$ cat config.mk
export PLATFORM = asap7
export DESIGN_NAME = alu_op_driver
export DESIGN_NICKNAME = d
export VERILOG_FILES = /design/src/rtl/alu_op_driver.sv
export SDC_FILE = /design/constraint.sdc
export NUM_CORES = 1
export LEC_CHECK = 0
export ABC_AREA = 1
export BUFFER_PORTS_ARGS = -buffer_cell BUFx2_ASAP7_75t_R
export CORE_UTILIZATION = 45
export CORNER = WC
export DETAILED_ROUTE_END_ITERATION = 16
export PLACE_DENSITY = 0.74
export SLEW_MARGIN = 20
export SYNTH_ARGS = -nofsm -noshare
export SYNTH_HDL_FRONTEND = slang
export SYNTH_SLANG_ARGS = --single-unit
$ cat constraint.sdc
# times in ps, capacitances in fF
create_clock -name clk -period 540 [get_ports clk]
set_input_delay 162 -clock clk [delete_from_list [all_inputs] [get_ports clk]]
set_output_delay 162 -clock clk [all_outputs]
set_load 10 [all_outputs]
$ cat src/rtl/alu_op_driver.sv
// ---------------------------------------------------------------------------
// alu_op_driver
//
// Stimulus-and-capture driver for the four-operation register ALU (sum,
// difference, AND, OR). Operand pairs arrive on a valid/ready command port
// and are queued in a small FIFO. One command is in flight at a time:
//   - the operands are driven to the ALU with a one-cycle start strobe,
//   - the driver waits LAT cycles,
//   - it samples the four ALU result registers once,
//   - it compares them with values computed locally from the same operands.
// The captured results are held on a valid/ready result port until accepted.
//
// Parameters:
//   WIDTH  operand/result width
//   DEPTH  command FIFO entries (power of two, >= 2)
//   LAT    ALU register latency in cycles (>= 1)
//
// Ports:
//   clk                              rising-edge clock
//   rst                              synchronous active-low reset
//   cmd_valid / cmd_ready            command handshake (ready = FIFO not full)
//   cmd_a, cmd_b                     command operands
//   alu_a, alu_b                     registered operands to the ALU
//   alu_start                        one-cycle strobe, operands valid
//   plus_in, mins_in, and_in, or_in  ALU result registers
//   res_valid / res_ready            result handshake
//   res_plus, res_mins, res_and,
//   res_or                           captured (observed) ALU results
//   err_pulse                        one-cycle mismatch flag at capture
//   err_cnt                          saturating mismatch count
// ---------------------------------------------------------------------------
module alu_op_driver #(
    parameter int WIDTH = 8,
    parameter int DEPTH = 4,
    parameter int LAT   = 1
) (
    input  logic             clk,
    input  logic             rst,

    input  logic             cmd_valid,
    output logic             cmd_ready,
    input  logic [WIDTH-1:0] cmd_a,
    input  logic [WIDTH-1:0] cmd_b,

    output logic [WIDTH-1:0] alu_a,
    output logic [WIDTH-1:0] alu_b,
    output logic             alu_start,
    input  logic [WIDTH-1:0] plus_in,
    input  logic [WIDTH-1:0] mins_in,
    input  logic [WIDTH-1:0] and_in,
    input  logic [WIDTH-1:0] or_in,

    output logic             res_valid,
    input  logic             res_ready,
    output logic [WIDTH-1:0] res_plus,
    output logic [WIDTH-1:0] res_mins,
    output logic [WIDTH-1:0] res_and,
    output logic [WIDTH-1:0] res_or,

    output logic             err_pulse,
    output logic [15:0]      err_cnt
);

    localparam int AW = $clog2(DEPTH);
    localparam int CW = $clog2(LAT + 1);

    localparam logic [AW:0]   PTR_ONE = 1;
    localparam logic [CW-1:0] CNT_ONE = 1;
    localparam logic [CW-1:0] CNT_LAT = CW'(LAT);

    typedef enum logic [1:0] {
        S_IDLE,
        S_DRIVE,
        S_WAIT,
        S_HOLD
    } state_t;

    // ------------------------------------------------------------------
    // Command FIFO
    // Pointers carry one extra wrap bit so full and empty are told apart
    // without a separate occupancy counter.
    // ------------------------------------------------------------------
    logic [WIDTH-1:0] mem_a [DEPTH];
    logic [WIDTH-1:0] mem_b [DEPTH];
    logic [AW:0]      wr_ptr;
    logic [AW:0]      rd_ptr;

    logic             full;
    logic             empty;
    logic             push;
    logic             pop;
    logic [WIDTH-1:0] head_a;
    logic [WIDTH-1:0] head_b;

    state_t           state;
    logic [CW-1:0]    wait_cnt;
    logic [WIDTH-1:0] exp_plus;
    logic [WIDTH-1:0] exp_mins;
    logic [WIDTH-1:0] exp_and;
    logic [WIDTH-1:0] exp_or;
    logic             mismatch;

    assign empty = (wr_ptr == rd_ptr);
    assign full  = (wr_ptr[AW] != rd_ptr[AW]) &&
                   (wr_ptr[AW-1:0] == rd_ptr[AW-1:0]);

    // Ready depends only on registered pointers. A pop in the same cycle
    // does not make room for a push that was offered while full.
    assign cmd_ready = !full;
    assign push      = cmd_valid && !full;
    assign pop       = (state == S_IDLE) && !empty;

    assign head_a = mem_a[rd_ptr[AW-1:0]];
    assign head_b = mem_b[rd_ptr[AW-1:0]];

    // NOTE: the storage array is left out of reset on purpose. Only the
    // entries between rd_ptr and wr_ptr are ever read, and the pointers are
    // reset, so stale contents can never become visible.
    always_ff @(posedge clk) begin
        if (push) begin
            mem_a[wr_ptr[AW-1:0]] <= cmd_a;
            mem_b[wr_ptr[AW-1:0]] <= cmd_b;
        end
    end

    // NOTE: every clocked block uses non-blocking assignments, so each
    // register samples values from before the edge regardless of the
    // order in which the blocks are evaluated.
    always_ff @(posedge clk) begin
        if (!rst) begin
            wr_ptr <= '0;
            rd_ptr <= '0;
        end else begin
            if (push) wr_ptr <= wr_ptr + PTR_ONE;
            if (pop)  rd_ptr <= rd_ptr + PTR_ONE;
        end
    end

    // Any field differing from the locally computed value counts as one
    // mismatch. The comparison is only consumed on the capture cycle.
    assign mismatch = (plus_in != exp_plus) || (mins_in != exp_mins) ||
                      (and_in  != exp_and)  || (or_in   != exp_or);

    // ------------------------------------------------------------------
    // Sequencer: pop -> drive -> wait LAT -> capture -> hold until taken
    // ------------------------------------------------------------------
    always_ff @(posedge clk) begin
        if (!rst) begin
            state     <= S_IDLE;
            wait_cnt  <= '0;
            alu_a     <= '0;
            alu_b     <= '0;
            alu_start <= 1'b0;
            exp_plus  <= '0;
            exp_mins  <= '0;
            exp_and   <= '0;
            exp_or    <= '0;
            res_valid <= 1'b0;
            res_plus  <= '0;
            res_mins  <= '0;
            res_and   <= '0;
            res_or    <= '0;
            err_pulse <= 1'b0;
            err_cnt   <= '0;
        end else begin
            err_pulse <= 1'b0;

            case (state)
                S_IDLE: begin
                    if (!empty) begin
                        alu_a     <= head_a;
                        alu_b     <= head_b;
                        alu_start <= 1'b1;
                        // Expected values are latched together with the
                        // operands; sum and difference wrap modulo 2^WIDTH.
                        exp_plus  <= head_a + head_b;
                        exp_mins  <= head_a - head_b;
                        exp_and   <= head_a & head_b;
                        exp_or    <= head_a | head_b;
                        state     <= S_DRIVE;
                    end
                end

                S_DRIVE: begin
                    alu_start <= 1'b0;
                    wait_cnt  <= CNT_LAT;
                    state     <= S_WAIT;
                end

                S_WAIT: begin
                    wait_cnt <= wait_cnt - CNT_ONE;
                    // The counter reaching zero on this edge is the single
                    // sampling point; later ALU activity is ignored.
                    if (wait_cnt == CNT_ONE) begin
                        res_plus  <= plus_in;
                        res_mins  <= mins_in;
                        res_and   <= and_in;
                        res_or    <= or_in;
                        res_valid <= 1'b1;
                        if (mismatch) begin
                            err_pulse <= 1'b1;
                            if (err_cnt != 16'hFFFF) begin
                                err_cnt <= err_cnt + 16'd1;
                            end
                        end
                        state <= S_HOLD;
                    end
                end

                S_HOLD: begin
                    if (res_valid && res_ready) begin
                        res_valid <= 1'b0;
                        state     <= S_IDLE;
                    end
                end

                default: state <= S_IDLE;
            endcase
        end
    end

endmodule

==> results of run 1 <==
[logic make-up (layout without fill, tap and decap cells)]
| family | count (synthesis) | in the layout |
|---|---|---|
| flip-flops | 173 | 173 |
| XOR/XNOR | 57 | 57 |
| AO/OA/AOI/OAI | 323 | 323 |
| adder cells (fa/ha/maj) | 5 | 5 |
| AND/OR/NAND/NOR | 286 | 286 |
| buffers and inverters | 168 | 315 |
[layout make-up]
cell class                 instances  area [sq um]  share of cell area
multi-input combinational        671         70.33              0.4674
sequential                       173         50.46              0.3353
timing repair buffer             182         14.41             0.09573
clock buffer                      22         4.768             0.03168
inverter                         101         4.739             0.03149
tap                              126         3.674             0.02442
clock inverter                     9         2.012             0.01337
timing repair inverter             1       0.08748           0.0005813
[cell usage after synthesis, drive strengths merged]
master	number
NOR2	177
DFFHQN	173
AO21	116
INV	101
OA21	100
BUF	67
NAND2	48
AOI21	47
XOR2	43
OAI21	38
NAND3	18
AND2	15
AND3	15
XNOR2	14
OA211	13
OAI22	9
AND4	5
OR2	4
MAJ	3
OR3	3
FA	2
NOR3	1
[layer usage]
metal	wire length, microns	share of wire	GRT usage
M2	1039	0.43	0.1984
M3	1140	0.47	0.1571
M4	171	0.071	0.02161
M5	59	0.024	0.02181
M6	0	0	0
M7	0	0	0
[layout by cell type, fill, tap and decap left out, drive strengths merged]
| cell | netlist | layout |
|---|---|---|
| BUF | 67 | 204 |
| NOR2 | 177 | 177 |
| DFFHQN | 173 | 173 |
| AO21 | 116 | 116 |
| INV | 101 | 106 |
| OA21 | 100 | 100 |
| NAND2 | 48 | 48 |
| AOI21 | 47 | 47 |
| XOR2 | 43 | 43 |
| OAI21 | 38 | 38 |
| NAND3 | 18 | 18 |
| AND3 | 15 | 15 |
| AND2 | 15 | 15 |
| XNOR2 | 14 | 14 |
| OA211 | 13 | 13 |
| OAI22 | 9 | 9 |
| AND4 | 5 | 5 |
| CKINVDC | 0 | 5 |
| OR2 | 4 | 4 |
| OR3 | 3 | 3 |
| MAJ | 3 | 3 |
| FA | 2 | 2 |
| NOR3 | 1 | 1 |
[report_power, final]
part	total, mW	leakage, nW	internal, mW	switching [mW]
sequential	0.536	488	0.471	0.0644
clock	0.277	117	0.155	0.121
combinational	0.946	1280	0.408	0.536
[repair_timing]
item,CTS,global route
endpoints found under the setup margin,7,9
gates resized for setup,5,5
setup buffers,5,2
gates cloned,0,1
pin swaps,0,3
[flip-flops by register name, indices dropped and copies added, names as in the netlist, named ones only]
signal,flops
exp_or,8
err_cnt,16
wr_ptr,3
res_plus,8
wait_cnt,1
alu_b,8
res_mins,8
err_pulse,1
exp_and,8
rd_ptr,3
res_and,8
state,2
mem_b,32
exp_mins,7
exp_plus,8
mem_a,32
alu_a,8
alu_start,1
res_valid,1
res_or,8
[worst max-delay path, stage by stage (launching register included)]
cell and delay [ps]:
DFFHQNx1 86, XOR2x2 59, NOR2x1 18, AND2x2 36, INVx3 13, BUFx6f 33
[worst max path at each step]
stage	from	to	slack, ps	cells after the start
floorplan	flop	exp_mins[6]	2	13
global placement	flop	exp_mins[6]	5	10
detailed placement	flop	exp_mins[6]	-8	10
CTS	rd_ptr[0]	cmd_ready	-0.3	5
global route	wr_ptr[0]	cmd_ready	-7	5
finish	wr_ptr[1]	cmd_ready	7	5
==> metrics.md, run 1 <==
| Metric | Value |
|---|---|
| Status | finished, final reports clean |
| Via count | 8527 |
| Initial Util | 0.4532 |
| IO Pins | 120 |
| Main combinational cell family by area after synthesis | compound AO/OA/AOI/OAI gates |
| R2R depth | 11 |
| Antenna cells | 0 |
| Yosys warning total | 1 |
| Fin crit share | 0.9864 |
| CTS clk-pin slew, worst paths | 28 ps |
| Clk Tree Root Cell | BUFx4 |
| DR WL/cell | 1.875 microns |
| Final setup viols | 0 |
| CP startpoint kind | flop |
| Post-synthesis compound-gate area fraction | 0.2516 |
| Die Y | 19.10 microns |
| Slew headroom | 0.4385 |
| Max Clk Rate | 1.877 GHz |
| Fraction of layout cells with a size suffix above 1 | 0.3710 |
| Sequential area share after synthesis | 0.3835 |
| CORE AREA | 290.3 sq um |
| Row cnt | 63 |
| Max-slew violations | 0 |
| Post-synthesis xor/xnor area fraction | 0.06949 |
| Placed insts | 1246 |
| Crit-path max FO | 2 |
| WHS | 73.29 ps |
| Total clock sinks | 173 |
| Hold_buf cts | 0 |
| Hold path endpoint | mem_a[2][1] |
| Post-synth design cell area | 131.6 sq um |
| Mean Syn Cell Area | 0.1300 sq um |
| Die ar. | 364.7 sq um |
| Dominant cell type by area after synthesis | DFFHQNx1 |
| Worst skew pair latency | 127 ps |
| Adder-cell share of the synthesized area | 0.006096 |
| Num CTS Buffers | 17 |
| Syn_nets | 1066 |
| Drt pass-1 iters | 4 |
| Setup CP Type | flop to output port |
| Hold/Removal Path Class | input pin to flop |
| Synth area leaders | DFFHQNx1, NOR2x1, OA21x2 |
| CTS tree | done |
| Setup TNS | 0 ps |
| Dpl cell area | 142.7 sq um |
| Largest net degree at the start of global routing | 69 |
| FF+latch count, synth | 173 |
| RR Endpoint | exp_mins[5] |
| RSZ-0062 raised after global routing | yes |
| DRC | 0 |
| Worst-Margin Slew | 179.7 ps |
| Final #Nets | 1201 |
| Worst VDD drop | 3.993 mV |
| Fillcell total | 1488 |
| Final worst setup slack | 7.329 ps |
| Vias in the first global route | 7924 |
| Pwr Total | 1.759 mW |
| First-pass GRT wire length | 3878 microns |
| DR iter-0 viols | 164 |
| Req. time, crit path | 378 ps |
| DR vias/cell | 6.636 |
| Placement Setup Slack | -8.138 ps |
| Area fraction in and, or, nand and nor cells after synthesis | 0.2070 |
| Hold Path Depth | 2 |
| Post-layout instance area | 150.5 sq um |
| Gr usage total | 0.08173 |
| Critical Path AT | 371 ps |
| PwrDens | 11690 nW/um^2 |
| Synth Instances | 1012 |
| Hold Crit Start | cmd_a[1] |
| CP endpoint kind | output port |
| H-tree Lvls | 4 |
| Max Buffers Root-to-Sink | 2 |
| GR Overflow Total | 0 |
| Clock Skews | 9.175 ps |
| Max-cap violation count | 0 |
| Number of distinct library cells after synthesis | 32 |
| Fin crit period | 532.7 ps |
| Core Util, Final | 0.5184 |
| Syn-to-layout area delta | 14.39% |
| Routed WL | 2410 microns |
| Non-filler cells, final | 1285 |
| Die width | 19.10 microns |
| Gpl congestion | 0.5637 |
| P_leak | 1885 nW |
| Detail Route Antenna Nets | 0 |
| Top cell type's share of synthesized area | 0.3835 |
| Port bufs | 119 |
| DP HPWL | 1783 microns |
| R2r setup slk | 21 ps |
| Final-report hold violation count | 0 |
(Power assumes the default switching activity.)
==> run 2: changes to the inputs <==
Settings changed: CORE_MARGIN set to 1.2.
==> metrics.md, run 2 (synthesis results as in run 1) <==
| Metric | Value |
|---|---|
| Status | finished, final reports clean |
| P_leak | 1876 nW (-0.50%) |
| Routed WL | 2468 microns (+2.4%) |
| Syn-to-layout area delta | 13.79% |
| Commonest non-fill, non-tap cells in the layout | DFFHQNx1, NOR2x1, BUFx2 |
| R2r setup slk | 14 ps (-7 ps) |
| Initial Util | 0.4620 (+0.008773) |
| IO Pins | 120 (unchanged) |
| Port bufs | 119 (unchanged) |
| CTS clk-pin slew, worst paths | 28 ps (about the same) |
| RSZ-0062 raised after global routing | yes |
| Req. time, crit path | 378 ps (about the same) |
| Clock Skews | 10.02 ps (+0.8461 ps) |
| Via count | 8572 (+0.53%) |
| Placement Setup Slack | 4.160 ps (+12.30 ps) |
| Final setup viols | 0 (unchanged) |
| R2R depth | 12 (+1) |
| Crit path largest cell delay | 87 ps (about the same) |
| Detail Route Antenna Nets | 0 (unchanged) |
| DR vias/cell | 6.734 (+1.5%) |
| Dpl cell area | 141.9 sq um (-0.53%) |
| Largest net degree at the start of global routing | 69 (unchanged) |
| Final worst setup slack | 6.693 ps (-0.6355 ps) |
| First-pass GRT wire length | 3987 microns (+2.8%) |
| Gr usage total | 0.07977 (-0.001963) |
| Die width | 19.50 microns (+2.1%) |
| Hold/Removal Path Class | input pin to flop |
| Fin crit period | 533.3 ps (+0.6355 ps) |
| CP startpoint kind | flop |
| Slew headroom | 0.4480 (+0.009549) |
| Placed insts | 1232 (-1.1%) |
| Hold Crit Start | cmd_a[6] |
| CP endpoint kind | output port |
| Worst VDD drop | 4.198 mV (+5.1%) |
| Final #Nets | 1190 (-0.92%) |
| PwrDens | 11800 nW/um^2 (+0.93%) |
| Max-cap violation count | 0 (unchanged) |
| Gpl congestion | 0.5616 (-0.37%) |
| DP HPWL | 1847 microns (+3.6%) |
| Die Y | 19.50 microns (+2.1%) |
| Total clock sinks | 173 (unchanged) |
| Fillcell total | 1481 (-0.47%) |
| Crit-path max FO | 2 (unchanged) |
| Clk Tree Root Cell | BUFx4 |
| H-tree Lvls | 4 (unchanged) |
| DR iter-0 viols | 150 (-8.5%) |
| Commonest non-fill, non-tap cell in the layout | DFFHQNx1 |
| Pwr Total | 1.766 mW (+0.41%) |
| Worst skew pair latency | 128 ps (about the same) |
| CP Cell Sequence | XOR2x2, NOR2x1, AND2x2, INVx3, BUFx6f |
| GR Overflow Total | 0 (unchanged) |
| Hold path endpoint | mem_a[0][6] |
| Num CTS Buffers | 17 (unchanged) |
| Die ar. | 380.2 sq um (+4.2%) |
| Hold Path Depth | 2 (unchanged) |
| Crit-path slowest cell | DFFHQNx1 |
| RR Endpoint | exp_mins[6] |
| DR WL/cell | 1.939 microns (+3.4%) |
| Final-report hold violation count | 0 (unchanged) |
| Worst-Margin Slew | 176.6 ps (-3.056 ps) |
| Drt pass-1 iters | 4 (unchanged) |
| CORE AREA | 284.7 sq um (-1.9%) |
| Max Buffers Root-to-Sink | 2 (unchanged) |
| Antenna cells | 0 (unchanged) |
| Post-layout instance area | 149.7 sq um (-0.52%) |
| Setup CP Type | flop to output port |
| Critical Path AT | 371 ps (about the same) |
| Max-slew violations | 0 (unchanged) |
| Fin crit share | 0.9876 (+0.001177) |
| Fraction of layout cells with a size suffix above 1 | 0.3655 (-0.005474) |
| Max Clk Rate | 1.875 GHz (-0.12%) |
| Row cnt | 62 (-1.6%) |
| CTS tree | done |
| Non-filler cells, final | 1273 (-0.93%) |
| DRC | 0 (unchanged) |
| Vias in the first global route | 8045 (+1.5%) |
run 2: cell count changes in the layout (fill, tap and decap cells not counted), moves of 2 or more:
cell	delta
BUFx4f	-2
BUFx2	-9
INVx6	+2
BUFx6f	-2
BUFx5	+3
run 2: area by class of cell:
| type | instances | area [sq um] | area share |
|---|---|---|---|
| Clock inverter | 9 | 1.823 | 0.01217 |
| Multi-Input combinational cell | 671 | 70.33 | 0.4699 |
| Sequential cell | 173 | 50.46 | 0.3371 |
| Clock buffer | 23 | 4.928 | 0.03292 |
| Timing Repair Buffer | 172 | 13.79 | 0.09214 |
| Tap cell | 124 | 3.616 | 0.02416 |
| Inverter | 101 | 4.739 | 0.03165 |
run 2: per-stage QoR:
step	setup TNS, ps	utilization	hold slack [ps]
after global placement	0	0.4985	81.05
after CTS	-5.895	0.5229	67.88
final	0	0.5257	71.48
after floorplan	0	-	78.69
after detailed placement	0	0.4985	82.32
after global routing	-19.31	0.5257	63.68
run 2: worst max-delay path by stage:
stage                          from          end  slack, ps  cells after the start
after floorplan                flop  exp_mins[6]          2                     13
after global placement         flop  exp_mins[5]         12                     11
after detailed placement       flop  exp_mins[5]          4                     11
after CTS                 rd_ptr[0]    cmd_ready         -6                      5
after global routing      wr_ptr[0]    cmd_ready        -13                      5
final                     wr_ptr[0]    cmd_ready          7                      5
run 2: metal layers:
layer	vias to the layer above	wire length, microns	GRT usage
M7	-	0	0
M6	0	0	0
M5	0	60	0.02104
M4	65	215	0.02790
M3	363	1160	0.1521
M2	4626	1032	0.1891
M1	3518	-	-
run 2: worst max-delay path: cells and delay by family (launching register included):
kind                      cells  cell delay, ps
DFF                           1              87
and+or+nand+nor               2              52
buffers and inverters         2              45
xor gates and xnor gates      1              59
run 2: what timing repair did:
item	CTS	global route
setup buffers	2	7
cloned	0	0
pin swaps	3	9
hold buffers	0	0
gates resized for setup	3	5
setup endpoints to repair	1	9
run 2: power breakdown:
| part | switching (mW) | internal (mW) | total (mW) |
|---|---|---|---|
| registers | 0.0668 | 0.471 | 0.539 |
| clock network | 0.122 | 0.160 | 0.283 |
| logic | 0.537 | 0.407 | 0.945 |
==> run 3: changes to the inputs <==
Settings changed: HOLD_SLACK_MARGIN set to 8.0, SETUP_SLACK_MARGIN set to 20.0.
==> metrics.md, run 3 (synthesis results as in run 1) <==
| Metric | Value |
|---|---|
| Row cnt | 62 (unchanged) |
| Final #Nets | 1201 (+0.92%) |
| Slew headroom | 0.4414 (-0.006696) |
| Final-report hold violation count | 0 (unchanged) |
| CP endpoint kind | output port |
| RSZ-0062 raised after global routing | yes |
| DR vias/cell | 6.744 (+0.15%) |
| Setup TNS | 0 ps (unchanged) |
| Die ar. | 380.2 sq um (unchanged) |
| Fraction of layout cells with a size suffix above 1 | 0.3805 (+0.01497) |
| Largest net degree at the start of global routing | 69 (unchanged) |
| GR Overflow Total | 0 (unchanged) |
| Crit path largest cell delay | 85 ps (-2 ps) |
| Via count | 8652 (+0.93%) |
| Initial Util | 0.4620 (unchanged) |
| M3 WL | 1119 microns (-3.5%) |
| DR WL/cell | 1.920 microns (-0.98%) |
| Worst VDD drop | 3.659 mV (-13%) |
| Worst-Margin Slew | 178.8 ps (+2.143 ps) |
| Commonest non-fill, non-tap cell in the layout | DFFHQNx1 |
| Critical path's top delay family | flip-flops |
| Gpl congestion | 0.5577 (-0.69%) |
| CP startpoint kind | flop |
| DR iter-0 viols | 189 (+26%) |
| Top Layer Used | M5 |
| CTS tree | done |
| Syn-to-layout area delta | 14.91% |
| Crit-path slowest cell | DFFHQNx1 |
| Clock Skews | 9.431 ps (-0.5903 ps) |
| Commonest non-fill, non-tap cells in the layout | DFFHQNx1, NOR2x1, BUFx2 |
| Worst Path Buf+Inv | 2 (unchanged) |
| Detail Route Antenna Nets | 0 (unchanged) |
| Hold/Removal Path Class | input pin to flop |
| Status | finished, final reports clean |
| Max-cap violation count | 0 (unchanged) |
| Gr usage total | 0.07841 (-0.001364) |
| DP HPWL | 1821 microns (-1.4%) |
| Routed WL | 2463 microns (-0.20%) |
| CTS clk-pin slew, worst paths | 27 ps (about the same) |
| Max Clk Rate | 1.888 GHz (+0.70%) |
| Die width | 19.50 microns (unchanged) |
| DRC | 0 (unchanged) |
| CORE AREA | 284.7 sq um (unchanged) |
| Core Util, Final | 0.5309 (+0.005172) |
| Max Buffers Root-to-Sink | 2 (unchanged) |
| IO Pins | 120 (unchanged) |
| Crit-path max FO | 2 (unchanged) |
| Fillcell total | 1444 (-2.5%) |
| PwrDens | 11630 nW/um^2 (-1.4%) |
| M4 Wirelength | 177 microns (-18%) |
| Antenna cells | 0 (unchanged) |
| Setup CP Type | flop to output port |
| Placed insts | 1233 (+0.081%) |
| Drt pass-1 iters | 4 (unchanged) |
| Non-filler cells, final | 1283 (+0.79%) |
| M2 WL | 1098 microns (+6.4%) |
| Worst skew pair latency | 127 ps (about the same) |
| Fin crit period | 529.6 ps (-3.688 ps) |
| Clk Tree Root Cell | BUFx4 |
| Max-slew violations | 0 (unchanged) |
| Num CTS Buffers | 17 (unchanged) |
| Final setup viols | 0 (unchanged) |
| Pwr Total | 1.758 mW (-0.44%) |
| First-pass GRT wire length | 3939 microns (-1.2%) |
| Req. time, crit path | 378 ps (about the same) |
| Total clock sinks | 173 (unchanged) |
| Critical Path AT | 368 ps (-4 ps) |
| Fin crit share | 0.9808 (-0.006830) |
| Vias in the first global route | 7919 (-1.6%) |
| H-tree Lvls | 4 (unchanged) |
| P_leak | 1917 nW (+2.2%) |
| Port bufs | 119 (unchanged) |
| R2r setup slk | 35 ps (+21 ps) |
| CP Cell Sequence | XOR2x2, NOR2x1, AND2x2, INVx3, BUFx12f |
| Die Y | 19.50 microns (unchanged) |
## run 3: area by class of cell
class                      count  area, sq um  area share
tap                          124        3.616     0.02392
sequential                   173        50.48      0.3339
multi-input combinational    671        70.92      0.4691
clock buffer                  19        4.010     0.02652
timing repair buffer         183        15.28      0.1011
clock inverter                12        2.041     0.01350
inverter                     101        4.826     0.03193
## run 3: where the power goes
group	internal, mW	total [mW]	switching [mW]
logic	0.418	0.964	0.545
clock network	0.134	0.256	0.122
registers	0.472	0.539	0.0666
## run 3: per-layer routing
metal,track usage,vias up
M1,-,3539
M2,0.1974,4703
M3,0.1443,349
M4,0.02212,61
M5,0.02030,0
M6,0,0
M7,0,-
## run 3: metrics by stage
stage | worst slack [ps] | instance area [sq um] | hold WS, ps
floorplan | 9.844 | 131.9 | 78.69
global placement | 18.54 | 142.3 | 81.82
detailed placement | 11.09 | 142.3 | 81.96
CTS | 5.304 | 149.3 | 69.12
global route | -5.589 | 151.2 | 65.66
finish | 10.38 | 151.2 | 73.11
## run 3: final timing paths
kind / startpoint / to / depth (start not counted)
setup / recovery: wr_ptr[0] / cmd_ready / 5
hold / removal: cmd_a[6] / mem_a[0][6] / 2
hold reg to reg: exp_or[5] / exp_or[5] / 1
setup reg to reg: flop / exp_plus[7] / 12
## run 3: timing repair
action | 4_1_cts | 5_1_grt
gates cloned | 0 | 1
setup buffers | 7 | 11
hold buffers | 0 | 0
resized for setup | 9 | 20
pin swaps | 3 | 15
setup endpoints to repair | 4 | 20
